<file path="src/rtl/object_scheduler_if.sv">
// Signal bundle between the game FSM side (master) and the falling-object scheduler (slave).
// Slot order for the packed bits is [0] bug, [1] green, [2] orange, [3] yellow.
interface object_scheduler_if;
  logic       run;
  logic       tick;
  logic [2:0] farmer_x;
  logic [2:0] bug_x, green_x, orange_x, yellow_x;
  logic [9:0] bug_y, green_y, orange_y, yellow_y;
  logic [3:0] obj_active;
  logic [3:0] catch_pulse;
  logic [5:0] score_pos;
  logic [5:0] score_neg;

  modport master (
    output run, tick, farmer_x,
    input  bug_x, green_x, orange_x, yellow_x,
    input  bug_y, green_y, orange_y, yellow_y,
    input  obj_active, catch_pulse, score_pos, score_neg
  );

  modport slave (
    input  run, tick, farmer_x,
    output bug_x, green_x, orange_x, yellow_x,
    output bug_y, green_y, orange_y, yellow_y,
    output obj_active, catch_pulse, score_pos, score_neg
  );
endinterface

</file>
<file path="src/rtl/object_scheduler.sv">
// Spawns, advances and catches the four falling sprites and keeps the fruit/bug scores.
// Slot 0 is the bug; slots 1..3 are green, orange and yellow fruit.
module object_scheduler #(
  parameter int         FALL_STEP = 4,
  parameter int         SPAWN_GAP = 20,
  parameter int         CATCH_Y   = 320,
  parameter int         OFF_Y     = 480,
  parameter logic [7:0] LFSR_SEED = 8'hA5
) (
  input logic               clk,
  input logic               rst,
  object_scheduler_if.slave bus
);
  localparam int               CNT_W     = $clog2(SPAWN_GAP + 1);
  localparam logic [CNT_W-1:0] GAP       = CNT_W'(SPAWN_GAP);
  localparam logic [9:0]       OFF_Y10   = 10'(OFF_Y);
  localparam logic [10:0]      OFF_Y11   = 11'(OFF_Y);
  localparam logic [10:0]      CATCH_Y11 = 11'(CATCH_Y);
  localparam logic [10:0]      STEP11    = 11'(FALL_STEP);

  logic [3:0][2:0]  x_reg, x_next;
  logic [3:0][9:0]  y_reg, y_next;
  logic [3:0]       active_reg, active_next;
  logic [3:0]       catch_reg, catch_next;
  logic [5:0]       score_pos_reg, score_pos_next;
  logic [5:0]       score_neg_reg, score_neg_next;
  logic [7:0]       lfsr_reg, lfsr_next;
  logic [CNT_W-1:0] cnt_reg, cnt_next, cnt_inc;
  logic [1:0]       ptr_reg, ptr_next;
  logic             run_reg;

  logic [3:0][10:0] y_new;
  logic [3:0]       caught, missed;
  logic             spawn_found;
  logic [1:0]       spawn_slot;
  logic [7:0]       lfsr_step;
  logic [7:0]       pos_sum, neg_sum;

  function automatic logic [5:0] sat6(input logic [7:0] v);
    return (v > 8'd63) ? 6'd63 : v[5:0];
  endfunction

  // Fall arithmetic is 11 bits wide so the OFF_Y comparison never wraps.
  for (genvar gi = 0; gi < 4; gi++) begin : g_slot
    assign y_new[gi]  = {1'b0, y_reg[gi]} + STEP11;
    assign caught[gi] = active_reg[gi] && ({1'b0, y_reg[gi]} < CATCH_Y11) &&
                        (y_new[gi] >= CATCH_Y11) && (x_reg[gi] == bus.farmer_x);
    assign missed[gi] = active_reg[gi] && !caught[gi] && (y_new[gi] >= OFF_Y11);
  end

  // Round-robin search from the pointer over the pre-tick idle slots.
  always_comb begin
    spawn_found = 1'b0;
    spawn_slot  = ptr_reg;
    for (int k = 3; k >= 0; k--) begin
      if (!active_reg[ptr_reg + 2'(k)]) begin
        spawn_found = 1'b1;
        spawn_slot  = ptr_reg + 2'(k);
      end
    end
  end

  assign lfsr_step = {1'b0, lfsr_reg[7:1]} ^ (lfsr_reg[0] ? 8'hB8 : 8'h00);
  assign cnt_inc   = cnt_reg + 1'b1;
  assign pos_sum   = {2'b00, score_pos_reg} + (caught[1] ? 8'd1 : 8'd0) +
                     (caught[2] ? 8'd2 : 8'd0) + (caught[3] ? 8'd3 : 8'd0);
  assign neg_sum   = {2'b00, score_neg_reg} + (caught[0] ? 8'd3 : 8'd0);

  always_comb begin
    x_next         = x_reg;
    y_next         = y_reg;
    active_next    = active_reg;
    catch_next     = '0;
    score_pos_next = score_pos_reg;
    score_neg_next = score_neg_reg;
    lfsr_next      = lfsr_reg;
    cnt_next       = cnt_reg;
    ptr_next       = ptr_reg;
    if (!bus.run) begin
      active_next = '0;
      y_next      = {4{OFF_Y10}};
      cnt_next    = '0;
    end else if (!run_reg) begin
      score_pos_next = '0;
      score_neg_next = '0;
      cnt_next       = '0;
      lfsr_next      = LFSR_SEED;
      ptr_next       = 2'd1;
    end else if (bus.tick) begin
      for (int s = 0; s < 4; s++) begin
        if (caught[s] || missed[s]) begin
          active_next[s] = 1'b0;
          y_next[s]      = OFF_Y10;
        end else if (active_reg[s]) begin
          y_next[s] = y_new[s][9:0];
        end
      end
      catch_next     = caught;
      score_pos_next = sat6(pos_sum);
      score_neg_next = sat6(neg_sum);
      if (cnt_inc == GAP) begin
        cnt_next = '0;
        if (spawn_found) begin
          x_next[spawn_slot]      = lfsr_reg[2:0];
          y_next[spawn_slot]      = '0;
          active_next[spawn_slot] = 1'b1;
          ptr_next                = spawn_slot + 2'd1;
          lfsr_next               = lfsr_step;
        end
      end else begin
        cnt_next = cnt_inc;
      end
    end
  end

  always_ff @(posedge clk or posedge rst) begin
    if (rst) begin
      x_reg         <= '0;
      y_reg         <= {4{OFF_Y10}};
      active_reg    <= '0;
      catch_reg     <= '0;
      score_pos_reg <= '0;
      score_neg_reg <= '0;
      lfsr_reg      <= LFSR_SEED;
      cnt_reg       <= '0;
      ptr_reg       <= 2'd1;
      run_reg       <= 1'b0;
    end else begin
      x_reg         <= x_next;
      y_reg         <= y_next;
      active_reg    <= active_next;
      catch_reg     <= catch_next;
      score_pos_reg <= score_pos_next;
      score_neg_reg <= score_neg_next;
      lfsr_reg      <= lfsr_next;
      cnt_reg       <= cnt_next;
      ptr_reg       <= ptr_next;
      run_reg       <= bus.run;
    end
  end

  assign bus.bug_x       = x_reg[0];
  assign bus.green_x     = x_reg[1];
  assign bus.orange_x    = x_reg[2];
  assign bus.yellow_x    = x_reg[3];
  assign bus.bug_y       = y_reg[0];
  assign bus.green_y     = y_reg[1];
  assign bus.orange_y    = y_reg[2];
  assign bus.yellow_y    = y_reg[3];
  assign bus.obj_active  = active_reg;
  assign bus.catch_pulse = catch_reg;
  assign bus.score_pos   = score_pos_reg;
  assign bus.score_neg   = score_neg_reg;
endmodule
</file>
<file path="src/flat_wrapper.sv">
// flat-port wrapper written by rule: the top's interface ports become plain ports
module object_scheduler_flat 
#(
  parameter int         FALL_STEP = 4,
  parameter int         SPAWN_GAP = 20,
  parameter int         CATCH_Y   = 320,
  parameter int         OFF_Y     = 480,
  parameter logic [7:0] LFSR_SEED = 8'hA5
)
  (clk, rst, bus_run, bus_tick, bus_farmer_x, bus_bug_x, bus_green_x, bus_orange_x, bus_yellow_x, bus_bug_y, bus_green_y, bus_orange_y, bus_yellow_y, bus_obj_active, bus_catch_pulse, bus_score_pos, bus_score_neg);
  object_scheduler_if bus_i ();
  input logic clk;
  input logic rst;
  input wire logic [$bits(bus_i.run)-1:0] bus_run;
  input wire logic [$bits(bus_i.tick)-1:0] bus_tick;
  input wire logic [$bits(bus_i.farmer_x)-1:0] bus_farmer_x;
  output wire logic [$bits(bus_i.bug_x)-1:0] bus_bug_x;
  output wire logic [$bits(bus_i.green_x)-1:0] bus_green_x;
  output wire logic [$bits(bus_i.orange_x)-1:0] bus_orange_x;
  output wire logic [$bits(bus_i.yellow_x)-1:0] bus_yellow_x;
  output wire logic [$bits(bus_i.bug_y)-1:0] bus_bug_y;
  output wire logic [$bits(bus_i.green_y)-1:0] bus_green_y;
  output wire logic [$bits(bus_i.orange_y)-1:0] bus_orange_y;
  output wire logic [$bits(bus_i.yellow_y)-1:0] bus_yellow_y;
  output wire logic [$bits(bus_i.obj_active)-1:0] bus_obj_active;
  output wire logic [$bits(bus_i.catch_pulse)-1:0] bus_catch_pulse;
  output wire logic [$bits(bus_i.score_pos)-1:0] bus_score_pos;
  output wire logic [$bits(bus_i.score_neg)-1:0] bus_score_neg;
  assign bus_i.run = bus_run;
  assign bus_i.tick = bus_tick;
  assign bus_i.farmer_x = bus_farmer_x;
  assign bus_bug_x = bus_i.bug_x;
  assign bus_green_x = bus_i.green_x;
  assign bus_orange_x = bus_i.orange_x;
  assign bus_yellow_x = bus_i.yellow_x;
  assign bus_bug_y = bus_i.bug_y;
  assign bus_green_y = bus_i.green_y;
  assign bus_orange_y = bus_i.orange_y;
  assign bus_yellow_y = bus_i.yellow_y;
  assign bus_obj_active = bus_i.obj_active;
  assign bus_catch_pulse = bus_i.catch_pulse;
  assign bus_score_pos = bus_i.score_pos;
  assign bus_score_neg = bus_i.score_neg;
  object_scheduler #(.FALL_STEP(FALL_STEP), .SPAWN_GAP(SPAWN_GAP), .CATCH_Y(CATCH_Y), .OFF_Y(OFF_Y), .LFSR_SEED(LFSR_SEED)) u_core (.clk(clk), .rst(rst), .bus(bus_i));
endmodule
</file>
<file path="config.mk">
export PLATFORM = asap7
export DESIGN_NAME = object_scheduler_flat
export DESIGN_NICKNAME = d
export VERILOG_FILES = /design/src/rtl/object_scheduler_if.sv /design/src/rtl/object_scheduler.sv /design/src/flat_wrapper.sv
export SDC_FILE = /design/constraint.sdc
export NUM_CORES = 1
export LEC_CHECK = 0
export ABC_AREA = 1
export BUFFER_PORTS_ARGS = -buffer_cell BUFx4_ASAP7_75t_R
export CAP_MARGIN = 20
export CORE_UTILIZATION = 30
export CORNER = BC
export DETAILED_ROUTE_END_ITERATION = 16
export GPL_TIMING_DRIVEN = 0
export PLACE_DENSITY = 0.5
export SLEW_MARGIN = 20
export SYNTH_ARGS = -nofsm -noshare
export SYNTH_HDL_FRONTEND = slang
export SYNTH_SLANG_ARGS = --single-unit
</file>
<file path="constraint.sdc">
# times in ps, capacitances in fF
create_clock -name clk -period 750 [get_ports clk]
set_input_delay 37.5 -clock clk [delete_from_list [all_inputs] [get_ports clk]]
set_output_delay 37.5 -clock clk [all_outputs]
set_load 1 [all_outputs]
</file>
==> parameters.txt, run 1 <==
Parameter                              Value

Layout
  Ant. Diodes ... 0
  Net count, final ... 859
  Share of post-route cells with drive strength above 1 ... 0.2544
  Filler cell count in the final layout ... 1505
  Area growth from synthesis to layout ... 20.36%

Synthesis
  Cell count after synthesis ... 669
  Cell types occupying the most area after synthesis ... DFFASRHQNx1_ASAP7_75t_R (38%), OAI21x1_ASAP7_75t_R (7.5%), NAND2x1_ASAP7_75t_R (6.5%)
  Cell area after synthesis ... 86.93 µm²
  Yosys cell types ... 38
  Avg Synthesized Cell Area ... 0.1299 µm²
  Sequential share of the synthesized area ... 0.3838
  Primary FF master, synth ... DFFASRHQNx1_ASAP7_75t_R
  Register bit total from synthesis ... 88
  Post-synth top area share ... 0.3838
  Number of warnings printed during yosys synthesis ... 1
  Cell type with the largest total area after synthesis ... DFFASRHQNx1_ASAP7_75t_R
  Fraction of registers with async set or reset after synthesis ... 1.000

Floorplanning
  Row count ... 62
  Die W ... 19.02 µm
  Die height ... 19.02 µm
  Area inside the core boundary ... 283.8 µm²
  Effective utilization at floorplan ... 0.3062
  Total I/O pin count ... 79
  Full die area ... 361.8 µm²

Pwr
  Worst supply voltage drop on vdd ... 629.8 µV
  Power per Cell Area ... 2882 nW/µm²
  Leakage power figure ... 57.04 nW
  Sequential power share ... 0.414
  Net switching power ... 111.4 µW
  Internal Dissipation ... 190.0 µW
  Share of power burned in combinational logic ... 0.218
  Power after layout ... 301.5 µW
  Sw Ratio ... 0.3696
  Share of total power in the clock network ... 0.367

Timing
  RSZ-0062 raised after global routing ... false
  Post-route minimum period ... 364.5 ps
  Normalized max-slew margin ... 0.6727
  Pins Over Slew Limit ... 0
  Post-route clock period utilization ... 0.4860
  Total count of hold-check failures in the final report ... 0
  Setup violation total in the final timing report ... 0
  Setup TNS Final ... 0 ps
  Max Fclk ... 2743 MHz
  Clock Skews ... 6.070 ps
  Worst Max-Slew Pin Slew ... 104.7 ps

Clocking
  CTS max path bufs ... 2
  Number of hold buffers added after CTS ... 2
  Insertion delay of the later-clocked pin in the worst-skew pair ... 53 ps
  TritonCTS clock tree ... done
  Htree depth ... 3
  Gates resized, CTS repair ... 0
  Clock root buffer ... BUFx4_ASAP7_75t_R
  Inserted Clock Buffers ... 9
  Sink Count ... 88
  Post-CTS Setup Bufs ... 0
  Clock slew at reported path FFs ... 22 ps

Routing
  Residual DRC ... 0
  Post-DR wirelength/cell ... 2.227 µm
  Violation count after the first detailed-route iteration ... 125
  Antenna violation net count after detailed routing ... 0
  Detailed Routing Iterations Pass 1 ... 4
  Via density ... 6.619
  Number of vias after detailed routing ... 6467
  Overall routed net length ... 2.176 mm

Placed design
  Total of buffers placed on input and output ports ... 76
  Routability congestion estimate from global placement ... 0.5468
  Total half-perimeter wirelength after legalization and detailed placement ... 1.673 mm

Worst setup path
  Worst endpoint required time ... 796 ps
  Longest individual stage delay on the worst path ... 51 ps
  Maximum fanout along the worst path ... 8
  Worst Setup End Kind ... register
  Setup crit start kind ... register
  Ordered list of cells on the worst path ... BUFx2 > INVx1 > AND3x1 > AND4x1 > AND3x1 > INVx1 > FAx1 > NAND2x1 > FAx1 > NAND2x1 > NOR2x1 > AO21x1 > AO32x1
  Data arrival time of the critical path ... 411 ps
  Worst Path Class, Setup ... register to register
  Top Family by Delay on Critical Path ... simple AND/OR/NAND/NOR gates
  Buffer and inverter count on the worst path ... 3
  Cell with the largest stage delay on the worst path ... FAx1_ASAP7_75t_R

Min path
  Path category of the worst min-delay check ... primary input to asynchronous set/reset pin

GRT
  Largest net degree at the start of global routing ... 39
  Via count of the first global-routing pass ... 5710
  Global-route wire length before repair ... 3.272 mm
  Overflow left after global routing ... 0
  Combined global-route utilization of all metal layers ... 0.07358

Outcome
  Status ... complete, no violations

Job
  Max-cap violation count ... 0
==> synth_stat cells (4+ instances only) <==
cell,number
NOR2x1_ASAP7_75t_R,59
XOR2x2_ASAP7_75t_R,14
NAND3x1_ASAP7_75t_R,5
AND3x1_ASAP7_75t_R,25
OR4x1_ASAP7_75t_R,6
NAND2x1_ASAP7_75t_R,65
FAx1_ASAP7_75t_R,4
AO21x1_ASAP7_75t_R,55
NAND2x2_ASAP7_75t_R,6
AOI21x1_ASAP7_75t_R,37
OAI21x1_ASAP7_75t_R,56
NOR2x2_ASAP7_75t_R,6
AO32x1_ASAP7_75t_R,6
OA211x2_ASAP7_75t_R,6
AND4x1_ASAP7_75t_R,4
NOR3x1_ASAP7_75t_R,8
BUFx2_ASAP7_75t_R,19
INVx2_ASAP7_75t_R,5
AND2x2_ASAP7_75t_R,19
XNOR2x2_ASAP7_75t_R,7
INVx1_ASAP7_75t_R,118
OA21x2_ASAP7_75t_R,26
DFFASRHQNx1_ASAP7_75t_R,88
==> layout make-up <==
class / count / area, µm² / area share
timing repair buffer: 81 / 8.617 / 0.08236
clock inverter: 4 / 0.3353 / 0.003205
tap: 124 / 3.616 / 0.03456
clock buffer: 12 / 1.298 / 0.01240
buffer: 23 / 1.910 / 0.01826
tie: 88 / 3.849 / 0.03679
multi-input combinational: 430 / 45.84 / 0.4381
inverter: 127 / 5.803 / 0.05546
sequential: 88 / 33.36 / 0.3188
==> power by group through the flow <==
stage               clock, mW  combinational [mW]  sequential, mW
detailed placement          0              0.0657           0.129
floorplan                   0              0.0512           0.128
finish                  0.111              0.0659           0.125
CTS                     0.113              0.0661           0.125
global placement            0              0.0641           0.129
global route            0.117              0.0693           0.125
==> cell usage in the layout, fill, tap and decap left out, types with 7 or more instances in the layout <==
| cell type | synthesis | layout |
|---|---|---|
| BUFx4_ASAP7_75t_R | 0 | 85 |
| NOR3x1_ASAP7_75t_R | 8 | 8 |
| AOI21x1_ASAP7_75t_R | 37 | 37 |
| AO21x1_ASAP7_75t_R | 55 | 55 |
| NAND2x1_ASAP7_75t_R | 65 | 65 |
| XOR2x2_ASAP7_75t_R | 14 | 14 |
| TIEHIx1_ASAP7_75t_R | 1 | 88 |
| BUFx2_ASAP7_75t_R | 19 | 24 |
| OA21x2_ASAP7_75t_R | 26 | 26 |
| OAI21x1_ASAP7_75t_R | 56 | 56 |
| AND3x1_ASAP7_75t_R | 25 | 25 |
| DFFASRHQNx1_ASAP7_75t_R | 88 | 88 |
| NOR2x1_ASAP7_75t_R | 59 | 59 |
| XNOR2x2_ASAP7_75t_R | 7 | 7 |
| AND2x2_ASAP7_75t_R | 19 | 19 |
| INVx1_ASAP7_75t_R | 118 | 117 |
==> worst register-to-register path: cells and delay by family, from the launching register on <==
kind | cells | stage delay, ps
flops | 1 | 40
fa+ha+maj | 2 | 74
simple gates | 6 | 133
compound gates | 2 | 42
buf+inv | 3 | 72
==> path summary, 6_finish.rpt <==
check	from	end	slack (ps)	cells after the start
min in group clk	bus_run	u_core.run_reg	13	3
max in group asynchronous	rst	u_core.bus.green_y[6]	631	5
worst min-delay path	rst	u_core.bus.orange_y[3]	10	3
worst max-delay path	u_core.bus.obj_active[3]	u_core.bus.score_pos[0]	385	13
worst min register to register	u_core.bus.yellow_y[1]	u_core.bus.yellow_y[1]	37	1
worst max register to register	u_core.bus.obj_active[3]	u_core.bus.score_pos[0]	385	13
==> routing by layer <==
| layer | GRT usage | share of wire | vias up | routed length, µm |
|---|---|---|---|---|
| M7 | 0 | 0 | - | 0 |
| M6 | 0 | 0.00046 | 0 | 1 |
| M5 | 0.01860 | 0.023 | 4 | 50 |
| M4 | 0.01510 | 0.057 | 63 | 123 |
| M3 | 0.1480 | 0.49 | 291 | 1071 |
| M2 | 0.1769 | 0.43 | 3695 | 929 |
| M1 | - | - | 2414 | - |
==> kinds of logic after synthesis <==
family,count (synthesis),synth area share
buffers and inverters,150,0.08839
XOR/XNOR,21,0.03875
flip-flops,88,0.3838
AND/OR/NAND/NOR,206,0.2306
adder cells (fa/ha/maj),4,0.009393
other,1,0.0005032
AO/OA/AOI/OAI,199,0.2486
==> metrics by stage <==
step	setup WS [ps]	instances	utilization	hold WS [ps]	instance area [µm²]
after global placement	354.3	956	0.3597	36.66	102.1
after global routing	372.3	977	0.3686	7.868	104.6
after detailed placement	388.0	958	0.3621	37.44	102.8
final	385.5	977	0.3686	9.682	104.6
after floorplan	422.5	756	-	27.53	90.73
after CTS	383.9	976	0.3683	1.498	104.6
(Power assumes the default switching activity.)
==> run 2: changes to the inputs <==
clock period = 380 ps   (was 750 ps; I/O delays follow)
==> run 2 against run 1 <==
Against the previous run: sequential cell count is the same; sequential power grew 97%; design area grew 0.14%; power grew 97%; first-iteration DRC count shrank 16%; routed wire length shrank 0.23%; clock-buffer cell count is the same; critical path type unchanged; register-to-register slack lost 370 ps; critical path depth is the same; worst setup slack lost 370 ps; global-route usage is essentially flat; combinational power grew 97%; critical endpoint unchanged.
==> parameters.txt, run 2 (synthesis gave the netlist of run 1 again) <==
Parameter                              Value

Outcome
  Status ... complete, no violations

Placed design
  Routability congestion estimate from global placement ... 0.5468
  Worst slack at placement ... 18.02 ps
  Placed cell area ... 102.8 µm²
  Total half-perimeter wirelength after legalization and detailed placement ... 1.673 mm
  Total of buffers placed on input and output ports ... 76

Clocking
  Clock root buffer ... BUFx4_ASAP7_75t_R
  Gates resized, CTS repair ... 0
  Clock slew at reported path FFs ... 21 ps
  Htree depth ... 3
  TritonCTS clock tree ... done
  CTS max path bufs ... 2
  Sink Count ... 88
  Insertion delay of the later-clocked pin in the worst-skew pair ... 53 ps
  Inserted Clock Buffers ... 9

Pwr
  Sequential power share ... 0.414
  Power per Cell Area ... 5678 nW/µm²
  Net switching power ... 219.4 µW
  Internal Dissipation ... 375.4 µW
  Share of total power in the clock network ... 0.367
  Leakage power figure ... 57.13 nW
  Worst supply voltage drop on vdd ... 1249 µV
  Sw Ratio ... 0.3688
  Share of power burned in combinational logic ... 0.219

Timing
  Pins Over Slew Limit ... 0
  Worst Hold Slack ... 3.087 ps
  RSZ-0062 raised after global routing ... false
  Setup violation total in the final timing report ... 0
  Post-route clock period utilization ... 0.9596
  Max Fclk ... 2742 MHz
  Worst Max-Slew Pin Slew ... 102.6 ps
  Setup TNS Final ... 0 ps
  Normalized max-slew margin ... 0.6794
  Clock Skews ... 6.091 ps
  Total count of hold-check failures in the final report ... 0
  Post-route minimum period ... 364.6 ps
  Min setup slack post-route ... 15.36 ps

Worst setup path
  Maximum fanout along the worst path ... 8
  Data arrival time of the critical path ... 410 ps
  Critical Path End ... u_core.bus.score_pos[0]
  Launch instance of the worst register-to-register path ... u_core.bus.obj_active[3]
  Worst flop-to-flop path endpoint ... u_core.bus.score_pos[0]
  Worst Path Class, Setup ... register to register
  Count of cells along the worst register-to-register path ... 13
  Setup crit start kind ... register
  Slack of the worst reg-to-reg path ... 15 ps
  Worst Setup End Kind ... register
  Worst endpoint required time ... 426 ps
  Timing startpoint of the critical path ... u_core.bus.obj_active[3]

Floorplanning
  Effective utilization at floorplan ... 0.3062
  Row count ... 62
  Die height ... 19.02 µm
  Die W ... 19.02 µm
  Full die area ... 361.8 µm²
  Total I/O pin count ... 79
  Area inside the core boundary ... 283.8 µm²

Layout
  Filler cell count in the final layout ... 1508
  Net count, final ... 861
  Area growth from synthesis to layout ... 20.53%
  Most frequent cells in the layout ... INVx1_ASAP7_75t_R (117), DFFASRHQNx1_ASAP7_75t_R (88), TIEHIx1_ASAP7_75t_R (88)
  Ant. Diodes ... 0
  Most common cell after layout, fill and taps aside ... INVx1_ASAP7_75t_R
  Share of post-route cells with drive strength above 1 ... 0.2561
  Final standard cell area without fillers ... 104.8 µm²

Min path
  Path category of the worst min-delay check ... primary input to register
  Worst Min Path Start ... bus_tick

GRT
  Global-route wire length before repair ... 3.276 mm
  Largest net degree at the start of global routing ... 39
  Overflow left after global routing ... 0
  Via count of the first global-routing pass ... 5722
  Combined global-route utilization of all metal layers ... 0.07364

Routing
  Antenna violation net count after detailed routing ... 0
  Number of vias after detailed routing ... 6409
  Post-DR wirelength/cell ... 2.218 µm
  Violation count after the first detailed-route iteration ... 105
  Detailed Routing Iterations Pass 1 ... 3
  Overall routed net length ... 2.171 mm
  Residual DRC ... 0
  Via density ... 6.546

Job
  Max-cap violation count ... 0
[run 2: changes by cell type in the layout (fill, tap and decap cells not counted)]
cell and delta:
BUFx2_ASAP7_75t_R +2
[run 2: metal layers]
layer	share of wire	global-route usage	wire, µm	vias to the layer above
M5	0.023	0.01860	50	2
M3	0.49	0.1482	1067	279
M4	0.056	0.01499	122	57
M2	0.43	0.1771	930	3653
M1	-	-	-	2418
M6	0	0	0	0
M7	0	0	0	-
[run 2: how the worst min path moves through the flow]
stage / endpoint / slack [ps] / cells past startpoint
6_report: u_core.bus.yellow_y[9] / 3 / 4
4_1_cts: u_core.bus.yellow_y[9] / 2 / 4
5_1_grt: u_core.bus.yellow_y[9] / 0.8 / 4
3_3_place_gp: u_core.run_reg / 26 / 1
3_5_place_dp: u_core.run_reg / 26 / 1
2_1_floorplan: u_core.run_reg / 9 / 0
[run 2: final cells by class]
| cell class | instances | area, µm² | share of cell area |
|---|---|---|---|
| tap | 124 | 3.616 | 0.03451 |
| tie | 88 | 3.849 | 0.03674 |
| clock buffer | 12 | 1.298 | 0.01239 |
| buffer | 23 | 1.910 | 0.01823 |
| sequential | 88 | 33.36 | 0.3184 |
| inverter | 127 | 5.803 | 0.05539 |
| multi-input combinational | 430 | 45.84 | 0.4375 |
| timing repair buffer | 83 | 8.763 | 0.08363 |
| clock inverter | 4 | 0.3353 | 0.003201 |
[run 2: repair_timing]
item	4_1_cts	5_1_grt
setup buffers	0	0
endpoints found under the setup margin	0	0
endpoints found under the hold margin	28	0
hold buffers	5	0
[run 2: power by group through the flow]
stage	Clock, mW	Combinational [mW]	Sequential (mW)
3_3_place_gp	0	0.126	0.254
4_1_cts	0.222	0.131	0.246
5_1_grt	0.231	0.137	0.247
2_1_floorplan	0	0.101	0.253
3_5_place_dp	0	0.130	0.254
6_report	0.218	0.130	0.246
[run 2: through the flow]
| step | instances | utilization | power, mW |
|---|---|---|---|
| detailed placement | 958 | 0.3621 | 0.3835 |
| finish | 979 | 0.3691 | 0.5949 |
| global placement | 956 | 0.3597 | 0.3808 |
| global route | 979 | 0.3691 | 0.6158 |
| floorplan | 756 | - | 0.3536 |
| CTS | 979 | 0.3691 | 0.5997 |
[run 2: critical path: stages (launching register included)]
cell	delay [ps]
DFFASRHQNx1_ASAP7_75t_R	40
BUFx2_ASAP7_75t_R	23
INVx1_ASAP7_75t_R	27
AND3x1_ASAP7_75t_R	23
AND4x1_ASAP7_75t_R	21
AND3x1_ASAP7_75t_R	28
INVx1_ASAP7_75t_R	20
FAx1_ASAP7_75t_R	51
NAND2x1_ASAP7_75t_R	22
FAx1_ASAP7_75t_R	22
NAND2x1_ASAP7_75t_R	19
NOR2x1_ASAP7_75t_R	20
AO21x1_ASAP7_75t_R	20
AO32x1_ASAP7_75t_R	21
==> run 3: changes to the inputs <==
MAX_ROUTING_LAYER = M5   (was default)
==> run 3 against run 2 <==
Against the previous run: hold slack worse by 0.32 ps; design area is the same; worst setup slack worse by 0.14 ps; register-to-register slack is essentially flat.
==> parameters.txt, run 3 (synthesis gave the netlist of run 1 again) <==
Parameter                              Value

Layout
  Most frequent cells in the layout ... INVx1_ASAP7_75t_R (117), DFFASRHQNx1_ASAP7_75t_R (88), TIEHIx1_ASAP7_75t_R (88)
  Most common cell after layout, fill and taps aside ... INVx1_ASAP7_75t_R
  Share of post-route cells with drive strength above 1 ... 0.2561
  Net count, final ... 861
  Area growth from synthesis to layout ... 20.53%
  Ant. Diodes ... 0
  Filler cell count in the final layout ... 1508

Clocking
  CTS max path bufs ... 2
  Clock root buffer ... BUFx4_ASAP7_75t_R
  Clock slew at reported path FFs ... 21 ps
  Sink Count ... 88
  Inserted Clock Buffers ... 9
  Number of hold buffers added after CTS ... 5
  Gates resized, CTS repair ... 0
  Post-CTS Setup Bufs ... 0
  Htree depth ... 3
  TritonCTS clock tree ... done
  Insertion delay of the later-clocked pin in the worst-skew pair ... 53 ps

Worst setup path
  Slack of the worst reg-to-reg path ... 15 ps
  Count of cells along the worst register-to-register path ... 13
  Cell with the largest stage delay on the worst path ... FAx1_ASAP7_75t_R
  Buffer and inverter count on the worst path ... 3
  Data arrival time of the critical path ... 411 ps
  Setup crit start kind ... register
  Launch instance of the worst register-to-register path ... u_core.bus.obj_active[3]
  Longest individual stage delay on the worst path ... 51 ps
  Ordered list of cells on the worst path ... BUFx2 > INVx1 > AND3x1 > AND4x1 > AND3x1 > INVx1 > FAx1 > NAND2x1 > FAx1 > NAND2x1 > NOR2x1 > AO21x1 > AO32x1
  Maximum fanout along the worst path ... 8
  Worst Setup End Kind ... register
  Worst flop-to-flop path endpoint ... u_core.bus.score_pos[0]
  Top Family by Delay on Critical Path ... simple AND/OR/NAND/NOR gates
  Worst Path Class, Setup ... register to register
  Worst endpoint required time ... 426 ps

Timing
  Post-route clock period utilization ... 0.9599
  Clock Skews ... 6.208 ps
  RSZ-0062 raised after global routing ... false
  Post-route minimum period ... 364.8 ps
  Setup violation total in the final timing report ... 0
  Pins Over Slew Limit ... 0
  Min setup slack post-route ... 15.22 ps
  Total count of hold-check failures in the final report ... 0
  Normalized max-slew margin ... 0.6747
  Worst Max-Slew Pin Slew ... 104.1 ps
  Setup TNS Final ... 0 ps
  Max Fclk ... 2741 MHz

Floorplanning
  Die W ... 19.02 µm
  Full die area ... 361.8 µm²
  Row count ... 62
  Area inside the core boundary ... 283.8 µm²
  Total I/O pin count ... 79
  Effective utilization at floorplan ... 0.3062
  Die height ... 19.02 µm

GRT
  Via count of the first global-routing pass ... 5722
  Overflow left after global routing ... 0
  Largest net degree at the start of global routing ... 39
  Global-route wire length before repair ... 3.277 mm
  Combined global-route utilization of all metal layers ... 0.09615

Pwr
  Leakage power figure ... 57.13 nW
  Worst supply voltage drop on vdd ... 1253 µV
  Power per Cell Area ... 5689 nW/µm²

Routing
  Via density ... 6.512
  Number of vias after detailed routing ... 6375
  M4 wire length ... 134 µm
  Post-DR wirelength/cell ... 2.223 µm
  WL M2 ... 925 µm
  Antenna violation net count after detailed routing ... 0
  Residual DRC ... 0
  Overall routed net length ... 2.176 mm
  Violation count after the first detailed-route iteration ... 124
  Detailed Routing Iterations Pass 1 ... 4
  Detailed-routed wire length on M3 ... 1.064 mm

Placed design
  Total of buffers placed on input and output ports ... 76
  Worst slack at placement ... 17.95 ps
  Total half-perimeter wirelength after legalization and detailed placement ... 1.673 mm
  Routability congestion estimate from global placement ... 0.6039

Outcome
  Status ... complete, no violations

Min path
  Path category of the worst min-delay check ... primary input to register
  Min-Delay Path Depth ... 4
  Min-Delay Endpoint ... u_core.bus.yellow_y[9]
  Worst Min Path Start ... bus_tick

Job
  Max-cap violation count ... 0
[run 3: cell counts in the layout (fill, tap and decap cells not counted)]
Identical to the previous run, type by type.
[run 3: area by class of cell]
class / count / area (µm²) / share of cell area
Multi-Input combinational cell: 430 / 45.84 / 0.4375
Tie cell: 88 / 3.849 / 0.03674
Clock buffer: 12 / 1.298 / 0.01239
Sequential cell: 88 / 33.36 / 0.3184
Inverter: 127 / 5.803 / 0.05539
Buffer: 23 / 1.910 / 0.01823
Clock inverter: 4 / 0.3353 / 0.003201
Tap cell: 124 / 3.616 / 0.03451
Timing Repair Buffer: 83 / 8.763 / 0.08363
[run 3: how the worst max path moves through the flow]
stage	from	end	slack, ps	cells past startpoint
after floorplan	u_core.bus.obj_active[3]	u_core.bus.score_pos[0]	53	13
after global routing	u_core.bus.obj_active[3]	u_core.bus.score_pos[0]	2	13
after detailed placement	u_core.bus.obj_active[3]	u_core.bus.score_pos[0]	18	13
after CTS	u_core.bus.obj_active[3]	u_core.bus.score_pos[0]	14	13
final	u_core.bus.obj_active[3]	u_core.bus.score_pos[0]	15	13
after global placement	rst	u_core.bus.green_y[7]	3	2
[run 3: through the flow]
step	hold WS (ps)	power, mW	instances	area [µm²]	utilization
floorplan	9.028	0.3536	756	90.73	-
global placement	25.86	0.3808	956	102.1	0.3597
detailed placement	26.10	0.3835	958	102.8	0.3621
CTS	1.674	0.5997	979	104.8	0.3691
global route	0.7834	0.6160	979	104.8	0.3691
finish	2.765	0.5960	979	104.8	0.3691
[run 3: layer usage]
metal	track usage	vias to the layer above	part of all wire
M6	-	0	0
M2	0.1779	3615	0.43
M3	0.1478	280	0.49
M4	0.01445	62	0.062
M5	0.01917	0	0.024
M7	-	-	0
M1	-	2418	-
[run 3: report_power, final]
group          internal, mW  switching [mW]
sequential            0.235          0.0112
clock                0.0877           0.132
combinational        0.0525          0.0776
total                 0.375           0.221
[run 3: tightest hold or removal path, stage by stage]
cell and delay (ps):
BUFx4_ASAP7_75t_R 17, AND3x1_ASAP7_75t_R 13, NAND2x1_ASAP7_75t_R 9, AOI21x1_ASAP7_75t_R 7
